[src/rtl/uart_tx_sched.sv]
// uart_tx_sched
//   Round-robin scheduler sharing one UART transmitter host port between
//   NUM_REQ byte requesters, and owner of the UART configuration registers.
//   New configuration is staged in shadow registers and applied only while
//   idle, so a frame is never sent with mixed settings.
//
// Ports
//   clk, rst_n         system clock (rising edge), async active-low reset
//   req_valid/req_data per-requester byte handshake (byte i at [8i+7:8i])
//   req_ready          one-hot acceptance pulse (combinational)
//   grant_id           index of the last accepted requester
//   host_tx_data/en    byte and one-cycle start pulse to the UART core
//   host_tx_busy       UART core busy indication
//   cfg_wr, cfg_*      configuration write strobe and new values
//   cfg_pending        a configuration write is waiting to be applied
//   baud_div, parity_cfg, loopback_en   applied configuration
//   timeout_err        one-cycle pulse: the core never went busy
module uart_tx_sched #(
    parameter int unsigned NUM_REQ        = 4,
    parameter int unsigned BUSY_TIMEOUT   = 64,
    parameter logic [15:0] RESET_BAUD_DIV = 16'd868
) (
    input  logic                 clk,
    input  logic                 rst_n,
    input  logic [NUM_REQ-1:0]   req_valid,
    input  logic [8*NUM_REQ-1:0] req_data,
    output logic [NUM_REQ-1:0]   req_ready,
    output logic [2:0]           grant_id,
    output logic [7:0]           host_tx_data,
    output logic                 host_tx_en,
    input  logic                 host_tx_busy,
    input  logic                 cfg_wr,
    input  logic [15:0]          cfg_baud_div,
    input  logic [1:0]           cfg_parity,
    input  logic                 cfg_loopback,
    output logic                 cfg_pending,
    output logic [15:0]          baud_div,
    output logic [1:0]           parity_cfg,
    output logic                 loopback_en,
    output logic                 timeout_err
);

    localparam int unsigned CNT_W = $clog2(BUSY_TIMEOUT + 1);

    typedef enum logic [1:0] {
        IDLE,
        ISSUE,
        WAIT_BUSY,
        WAIT_DONE
    } state_t;

    state_t             state;
    state_t             state_nxt;
    logic [2:0]         ptr;
    logic [CNT_W-1:0]   busy_cnt;

    logic [15:0]        shadow_baud;
    logic [1:0]         shadow_parity;
    logic               shadow_loopback;

    logic               any_valid;
    logic [2:0]         sel;
    logic [7:0]         sel_data;
    logic [NUM_REQ-1:0] sel_onehot;
    logic               grant_ok;
    logic               cfg_apply;
    logic               timed_out;

    // Round-robin search starting at ptr+1. Offsets are scanned from the
    // farthest to the nearest so the nearest valid requester is written last.
    always_comb begin
        any_valid  = 1'b0;
        sel        = '0;
        sel_data   = '0;
        sel_onehot = '0;
        for (int unsigned i = NUM_REQ; i > 0; i--) begin
            for (int unsigned j = 0; j < NUM_REQ; j++) begin
                if (req_valid[j] && (j == (32'(ptr) + i) % NUM_REQ)) begin
                    any_valid  = 1'b1;
                    sel        = 3'(j);
                    sel_data   = req_data[8*j +: 8];
                    sel_onehot = NUM_REQ'(1) << j;
                end
            end
        end
    end

    // A pending configuration takes the idle cycle; no grant is issued then.
    assign cfg_apply = (state == IDLE) && cfg_pending;
    assign grant_ok  = (state == IDLE) && !cfg_pending && any_valid;
    assign req_ready = grant_ok ? sel_onehot : '0;
    assign timed_out = (state == WAIT_BUSY) && !host_tx_busy &&
                       (busy_cnt == CNT_W'(BUSY_TIMEOUT - 1));

    always_comb begin
        state_nxt = state;
        case (state)
            IDLE:      if (grant_ok) state_nxt = ISSUE;
            ISSUE:     state_nxt = WAIT_BUSY;
            WAIT_BUSY: begin
                if (host_tx_busy)   state_nxt = WAIT_DONE;
                else if (timed_out) state_nxt = IDLE;
            end
            WAIT_DONE: if (!host_tx_busy) state_nxt = IDLE;
            default:   state_nxt = IDLE;
        endcase
    end

    always_ff @(posedge clk or negedge rst_n) begin
        if (!rst_n) state <= IDLE;
        else        state <= state_nxt;
    end

    // Host-side datapath. host_tx_en is high exactly in ISSUE, i.e. the
    // cycle after a grant.
    always_ff @(posedge clk or negedge rst_n) begin
        if (!rst_n) begin
            host_tx_en   <= 1'b0;
            host_tx_data <= '0;
            grant_id     <= '0;
            ptr          <= 3'(NUM_REQ - 1);
            busy_cnt     <= '0;
            timeout_err  <= 1'b0;
        end else begin
            host_tx_en  <= grant_ok;
            timeout_err <= timed_out;
            if (grant_ok) begin
                host_tx_data <= sel_data;
                grant_id     <= sel;
                ptr          <= sel;
            end
            if (state == ISSUE)
                busy_cnt <= '0;
            else if (state == WAIT_BUSY && !host_tx_busy && !timed_out)
                busy_cnt <= busy_cnt + 1'b1;
        end
    end

    // Shadow capture and idle-time apply. A write landing on an apply edge
    // refills the shadow and keeps cfg_pending set for the next idle cycle.
    always_ff @(posedge clk or negedge rst_n) begin
        if (!rst_n) begin
            shadow_baud     <= RESET_BAUD_DIV;
            shadow_parity   <= '0;
            shadow_loopback <= 1'b0;
            cfg_pending     <= 1'b0;
            baud_div        <= RESET_BAUD_DIV;
            parity_cfg      <= '0;
            loopback_en     <= 1'b0;
        end else begin
            if (cfg_apply) begin
                baud_div    <= shadow_baud;
                parity_cfg  <= shadow_parity;
                loopback_en <= shadow_loopback;
            end
            if (cfg_wr) begin
                shadow_baud     <= cfg_baud_div;
                shadow_parity   <= cfg_parity;
                shadow_loopback <= cfg_loopback;
                cfg_pending     <= 1'b1;
            end else if (cfg_apply) begin
                cfg_pending <= 1'b0;
            end
        end
    end

endmodule

[config.mk]
export PLATFORM = asap7
export DESIGN_NAME = uart_tx_sched
export DESIGN_NICKNAME = d
export VERILOG_FILES = /design/src/rtl/uart_tx_sched.sv
export SDC_FILE = /design/constraint.sdc
export NUM_CORES = 1
export LEC_CHECK = 0
export BUFFER_PORTS_ARGS = -buffer_cell BUFx4_ASAP7_75t_R
export CAP_MARGIN = 25
export CORE_MARGIN = 1
export CORE_UTILIZATION = 50
export CORNER = TC
export CTS_BUF_LIST = BUFx2_ASAP7_75t_R
export CTS_CLUSTER_DIAMETER = 8
export DETAILED_ROUTE_END_ITERATION = 6
export HOLD_SLACK_MARGIN = 5.0
export PLACE_DENSITY = 0.75
export SYNTH_ARGS = -nofsm -noshare
export SYNTH_HDL_FRONTEND = slang
export SYNTH_SLANG_ARGS = --single-unit
[constraint.sdc]
# times in ps, capacitances in fF
create_clock -name clk -period 360 [get_ports clk]
set_clock_uncertainty 15 [all_clocks]
set_input_delay 54 -clock clk [delete_from_list [all_inputs] [get_ports clk]]
set_output_delay 54 -clock clk [all_outputs]
set_load 2 [all_outputs]
==> results of run 1 <==
-- per-layer routing --
metal / vias to the layer above / GRT usage, % / wire [um]
M6: 0 / 0 / 0
M3: 513 / 22.01 / 768
M5: 0 / 3.058 / 60
M2: 2978 / 26.45 / 537
M4: 69 / 3.814 / 235
M1: 1987 / - / -
M7: - / 0 / 0
-- power breakdown --
group,internal (uW),leakage [uW],switching (uW),total (uW)
registers,273,0.0107,30.1,303
logic,414,0.0504,360,774
clock network,32.4,0.00115,79.5,112
-- stage by stage --
step                worst slack (ps)  setup TNS [ps]
detailed placement             28.69               0
global route                  -6.218          -10.22
global placement               33.53               0
floorplan                      57.04               0
CTS                           -1.542          -2.223
finish                         3.671               0
-- path summary, 6_finish.rpt --
check,startpoint,to,slack [ps],cells after the start
max in group asynchronous,rst_n,busy_cnt[3],204,4
min,cfg_baud_div[15],shadow_baud[15],12,3
min in group asynchronous,rst_n,baud_div[7],12,3
max,ptr[0],req_ready[0],4,6
max reg2reg,ptr[1],host_tx_data[1],9,8
min reg2reg,grant_id[0],grant_id[0],43,1
-- registers in the layout (all words and copies together) (netlist names) --
name	flops
baud_div	16
shadow_baud	16
host_tx_data	8
busy_cnt	7
grant_id	2
parity_cfg	2
ptr	2
shadow_parity	2
state	2
cfg_pending	1
host_tx_en	1
loopback_en	1
shadow_loopback	1
timeout_err	1
-- repair_timing --
item | CTS | global route
resized for setup | 6 | 15
endpoints found under the hold margin | 53 | 9
hold buffers | 20 | 4
gates cloned | 2 | 0
pin swaps | 1 | 5
setup buffers | 15 | 8
setup endpoints to repair | 4 | 5
-- placed cells by master (no fill, tap or decap), types with 9 or more instances in the layout --
cell          n
AO221x1      14
OR3x1        19
TIEHIx1      62
NAND2x1      26
NOR2x1       24
AND4x1        9
BUFx2        34
AO32x1       25
AND2x2       13
DFFASRHQNx1  62
BUFx3        24
AO21x1       52
OA211x2      15
OA22x2       15
INVx1        44
BUFx4        91
OA21x2       44
AND3x1       16
-- area by class of cell --
class	count	area [um^2]	share of cell area, %
Tie cell	63	2.756	3.439
Multi-Input combinational cell	317	33.42	41.71
Tap cell	80	2.333	2.912
Timing Repair Buffer	150	14.78	18.45
Sequential cell	62	23.50	29.34
Clock buffer	9	0.6561	0.8189
Clock inverter	7	0.5103	0.6369
Inverter	47	2.158	2.693
-- worst register-to-register path: cells and delay by family (launching register included) --
kind | cells | stage delay (ps)
AOI/OAI and AO/OA | 3 | 79
buffers and inverters | 3 | 89
DFF | 1 | 80
and+or+nand+nor | 2 | 77
-- cell families (layout without fill, tap and decap cells) --
| group | Yosys count | in the layout | share of synthesized area, % |
|---|---|---|---|
| buf+inv | 76 | 213 | 8.132 |
| simple gates | 133 | 133 | 19.89 |
| compound gates | 182 | 182 | 33.10 |
| other cells | 2 | 63 | 0.1422 |
| flops | 62 | 62 | 38.22 |
| xor+xnor | 2 | 2 | 0.5216 |
==> flow_summary.yaml, run 1 <==
floorplanning:
  die-area_um2: 171.3
  initial_core_util_pct: 51.69
  core_area_um2: 119.0
  die_width_um: 13.09
  fp.dieH_um: 13.09
  rows: 40
  num_io_pins: 96
worst_setup_path:
  worstSetupEndpointType: "output port"
  critPathTopFamily: "flip-flops"
  path_buf_inv: 3
  cp_max_fo: 7
  crit_slowest_cell: "DFFASRHQNx1"
  cp_data_required_time_ps: 291
  cpPeakStageDelay_ps: 72
  start_kind: "flip-flop"
  critPathArrivalTime_ps: 287
  crit_path_cell_trace: "BUFx6f -> BUFx12f -> AND2x4 -> OAI21x1 -> AND4x1 -> BUFx4f"
  critPathKind: "flip-flop to output port"
yosys:
  synth_async_sr_flop_share_pct: 100.0
  synth_cell_types: 39
  syn_avg_cell_area_um2: 0.1346
  ys_seq_elements: 62
  synth_area_um2: 61.50
  synth_top_area_share_pct: 38.22
  synth_area_leaders: "DFFASRHQNx1, AO21x1, OA21x2, AO32x1, NAND2x1"
  yosysWarningCount: 1
  synthCells: 457
  yosysSeqAreaShare_pct: 38.22
  synthFlopType: "DFFASRHQNx1"
  synth.largest_area_cell: "DFFASRHQNx1"
  synth_common_cells: "DFFASRHQNx1, AO21x1, INVx1, OA21x2, NAND2x1"
  synth_most_common_cell: "DFFASRHQNx1"
routing:
  vias: 5547
  drt-initial-drc-count: 209
  drc_errors: 0
  drtPass1Iterations: 4
  drt.antenna.violating_nets: 0
  wl_um: 1602
  via_per_inst: 7.547
  wire_per_inst_um: 2.180
layout:
  fin_cells: 735
  num-fill-cells: 627
  area_growth_pct: 30.28
  final_cell_area_um2: 80.12
  nets: 709
  drive_above_1_share_pct: 43.51
  n_antenna_cell: 0
  fin_util_pct: 67.34
timing:
  timing.fmax_ghz: 2.806
  period_share_pct: 98.98
  finalCriticalPeriod_ps: 356.3
  worstMarginPinSlew_ps: 136.3
  maxSlewViolCount: 0
  rsz0062_at_grt: "yes"
  hold_viol_final: 0
  worst_hold_slack_ps: 11.82
  relSlewSlack_pct: 57.39
  setup_viol: 0
global_route:
  grt_overflow_total: 0
  grt_pass1_vias: 4896
  grt_max_degree: 47
  grt_usage_pct: 11.24
  grt_pass1_wl_um: 2446
cts:
  clock_sinks: 62
  clockRootBuffer: "BUFx2"
  cts_tree: "built"
  clk_pin_slew_ps: 37
  clk_path_buf_depth: 2
  h-tree-depth: 3
  worst_skew_pair.late_latency_ps: 66
  cts-buffers-inserted: 9
place:
  place_inst: 671
  place_congestion: 0.5436
  hpwl_um: 1092
  postPlaceCellArea_um2: 74.11
  io_buffers: 94
outcome:
  outcome: "finished, final reports clean"
hold_path:
  hold_class: "primary input to flip-flop"
pwr:
  p_leak_uw: 0.06227
  irDropWorstVdd_v: 0.007579
  p_total_uw: 1189
  p_per_area_mw_per_mm2: 14840
flow_run:
  drv_cap: 0
Note: power is estimated with default switching activity, not from simulation.
==> run 2, diff against run 1 <==
--- a/config.mk
+++ b/config.mk
@@ -14,6 +14,7 @@
 export CTS_CLUSTER_DIAMETER = 8
 export DETAILED_ROUTE_END_ITERATION = 6
 export HOLD_SLACK_MARGIN = 5.0
+export MAX_ROUTING_LAYER = M5
 export PLACE_DENSITY = 0.75
 export SYNTH_ARGS = -nofsm -noshare
 export SYNTH_HDL_FRONTEND = slang
==> run 2 against run 1 <==
  * Sequential power is essentially flat
  * Final area rose by 1.8%
  * Critical path depth is the same
  * Flip-flop and latch count is the same
  * Cell count increased by 2.2%
  * Die area is the same
  * Combinational power up 2.8%
  * Global-route usage grew 4.0 points
  * Clock-buffer cell count unchanged
  * Wire length up 1.8%
  * Register-to-register slack worse by 3 ps
==> flow_summary.yaml, run 2 (synthesis results as in run 1) <==
outcome:
  outcome: "finished, final reports clean"
routing:
  drtPass1Iterations: 4
  wl_m3_um: 768
  via_per_inst: 7.465
  vias: 5606
  wl_um: 1631
  wire_per_inst_um: 2.172
  dr_wl_m4_um: 237
  wl_m2_um: 555
  drc_errors: 0
  drt.antenna.violating_nets: 0
  drt-initial-drc-count: 224
timing:
  rsz0062_at_grt: "yes"
  worstMarginPinSlew_ps: 120.1
  relSlewSlack_pct: 62.45
  period_share_pct: 99.60
  setup_viol: 0
  finalCriticalPeriod_ps: 358.6
  maxSlewViolCount: 0
  hold_viol_final: 0
  timing.fmax_ghz: 2.789
worst_setup_path:
  worstSetupEndpointType: "output port"
  critPathCapture: "req_ready[0]"
  r2r-start: "ptr[1]"
  cp_max_fo: 6
  start_kind: "flip-flop"
  critPathArrivalTime_ps: 290
  critPathKind: "flip-flop to output port"
  cp_common_cell: "BUFx4f"
  cp_data_required_time_ps: 291
  crit_path_cell_trace: "BUFx6f -> BUFx4f -> NAND2x2 -> AND3x1 -> AND4x1 -> BUFx4f"
  r2r_end: "host_tx_data[0]"
  crit_slowest_cell: "DFFASRHQNx1"
  cpPeakStageDelay_ps: 71
  rr_worst_depth: 8
  cp-startpoint: "ptr[0]"
  r2r_slack_ps: 6
cts:
  clockRootBuffer: "BUFx2"
  worst_skew_pair.late_latency_ps: 66
  cts-buffers-inserted: 9
  clk_path_buf_depth: 2
  cts_tree: "built"
  h-tree-depth: 3
  clk_pin_slew_ps: 35
  clock_sinks: 62
global_route:
  grt_usage_pct: 15.19
  grt_pass1_wl_um: 2516
  grt_overflow_total: 0
  grt_use_m3_pct: 22.30
  m4_usage_pct: 3.719
  grt_max_degree: 42
  grt_pass1_vias: 5031
  use_m2_pct: 27.81
  top_usage_layer: "M2"
place:
  io_buffers: 94
  place_congestion: 0.5865
  hpwl_um: 1083
layout:
  nets: 725
  drive_above_1_share_pct: 45.16
  layout_common_cells: "BUFx4, DFFASRHQNx1, TIEHIx1"
  area_growth_pct: 32.67
  fin_util_pct: 68.58
  largestRegisters: "baud_div (16), shadow_baud (16), host_tx_data (8)"
  n_antenna_cell: 0
  mostFrequentLayoutCell: "BUFx4"
pwr:
  p_leak_uw: 0.06403
  irDropWorstVdd_v: 0.007466
  p_sw_share_pct: 39.32
  p_total_uw: 1212
  p_per_area_mw_per_mm2: 14850
  seqPwrFrac_pct: 25.0
  p_clk_share_pct: 9.3
  switchingPower_uw: 476.4
  internal-power_uw: 735.3
  pwr-share-comb_pct: 65.7
floorplanning:
  num_io_pins: 96
  fp.dieH_um: 13.09
  die-area_um2: 171.3
  die_width_um: 13.09
  rows: 40
  core_area_um2: 119.0
  initial_core_util_pct: 51.69
flow_run:
  drv_cap: 0
hold_path:
  min_path_cells: 3
  hold_class: "primary input to flip-flop"
-- run 2: cell count changes in the layout (fill, tap and decap cells not counted), moves of 2 or more --
cell,previous run,this run
BUFx6f,4,8
BUFx2,34,44
INVx4,2,0
BUFx3,24,27
-- run 2: layout make-up --
type                    count  area, um^2
flip-flops and latches     62       23.50
tie cells                  63       2.756
inverters                  47       2.172
repair buffers            166       16.11
clock inverters             7      0.5103
clock buffers               9      0.6561
multi-input cells         317       33.55
fillers                   627       37.38
well taps                  80       2.333
-- run 2: worst min-delay path by stage --
stage / from / to
6_report: cfg_baud_div[2] / shadow_baud[2]
5_1_grt: cfg_baud_div[8] / shadow_baud[8]
4_1_cts: cfg_baud_div[7] / shadow_baud[7]
3_5_place_dp: grant_id[0] / grant_id[0]
3_3_place_gp: grant_id[0] / grant_id[0]
2_1_floorplan: rst_n / baud_div[2]
-- run 2: power by group through the flow --
stage / logic (uW) / registers [uW] / clock network, uW
6_report: 796 / 303 / 113
5_1_grt: 823 / 306 / 122
4_1_cts: 765 / 303 / 114
3_5_place_dp: 684 / 315 / 0
3_3_place_gp: 679 / 314 / 0
2_1_floorplan: 543 / 312 / 0
-- run 2: what timing repair did --
item / 4_1_cts / 5_1_grt
setup buffers: 24 / 5
resized for setup: 11 / 17
pin swaps: 3 / 7
hold endpoints to repair: 55 / 10
hold buffers: 23 / 10
gates cloned: 2 / 0
setup endpoints to repair: 4 / 6
-- run 2: metrics by stage --
| stage | setup slack (ps) | cell area, um^2 | instances | TNS [ps] | hold WS, ps |
|---|---|---|---|---|---|
| final | 1.426 | 81.59 | 751 | 0 | 12.82 |
| after global routing | -7.724 | 81.59 | 751 | -21.17 | 4.777 |
| after CTS | 0.2923 | 79.83 | 736 | 0 | 6.169 |
| after detailed placement | 29.20 | 74.11 | 671 | 0 | 43.61 |
| after global placement | 33.35 | 74.11 | 671 | 0 | 44.02 |
| after floorplan | 57.04 | 64.17 | 518 | 0 | 12.33 |
-- run 2: routing by layer --
metal / up-vias / part of all wire, %
M5: 0 / 4.3
M1: 2019 / -
M6: 0 / 0
M3: 545 / 47
M2: 2962 / 34
M7: - / 0
M4: 80 / 15
-- run 2: worst max-delay path, delay by kind of cell, from the launching register on --
| kind | cells | cell delay [ps] |
|---|---|---|
| buffers and inverters | 3 | 73 |
| DFF | 1 | 71 |
| and+or+nand+nor | 3 | 77 |
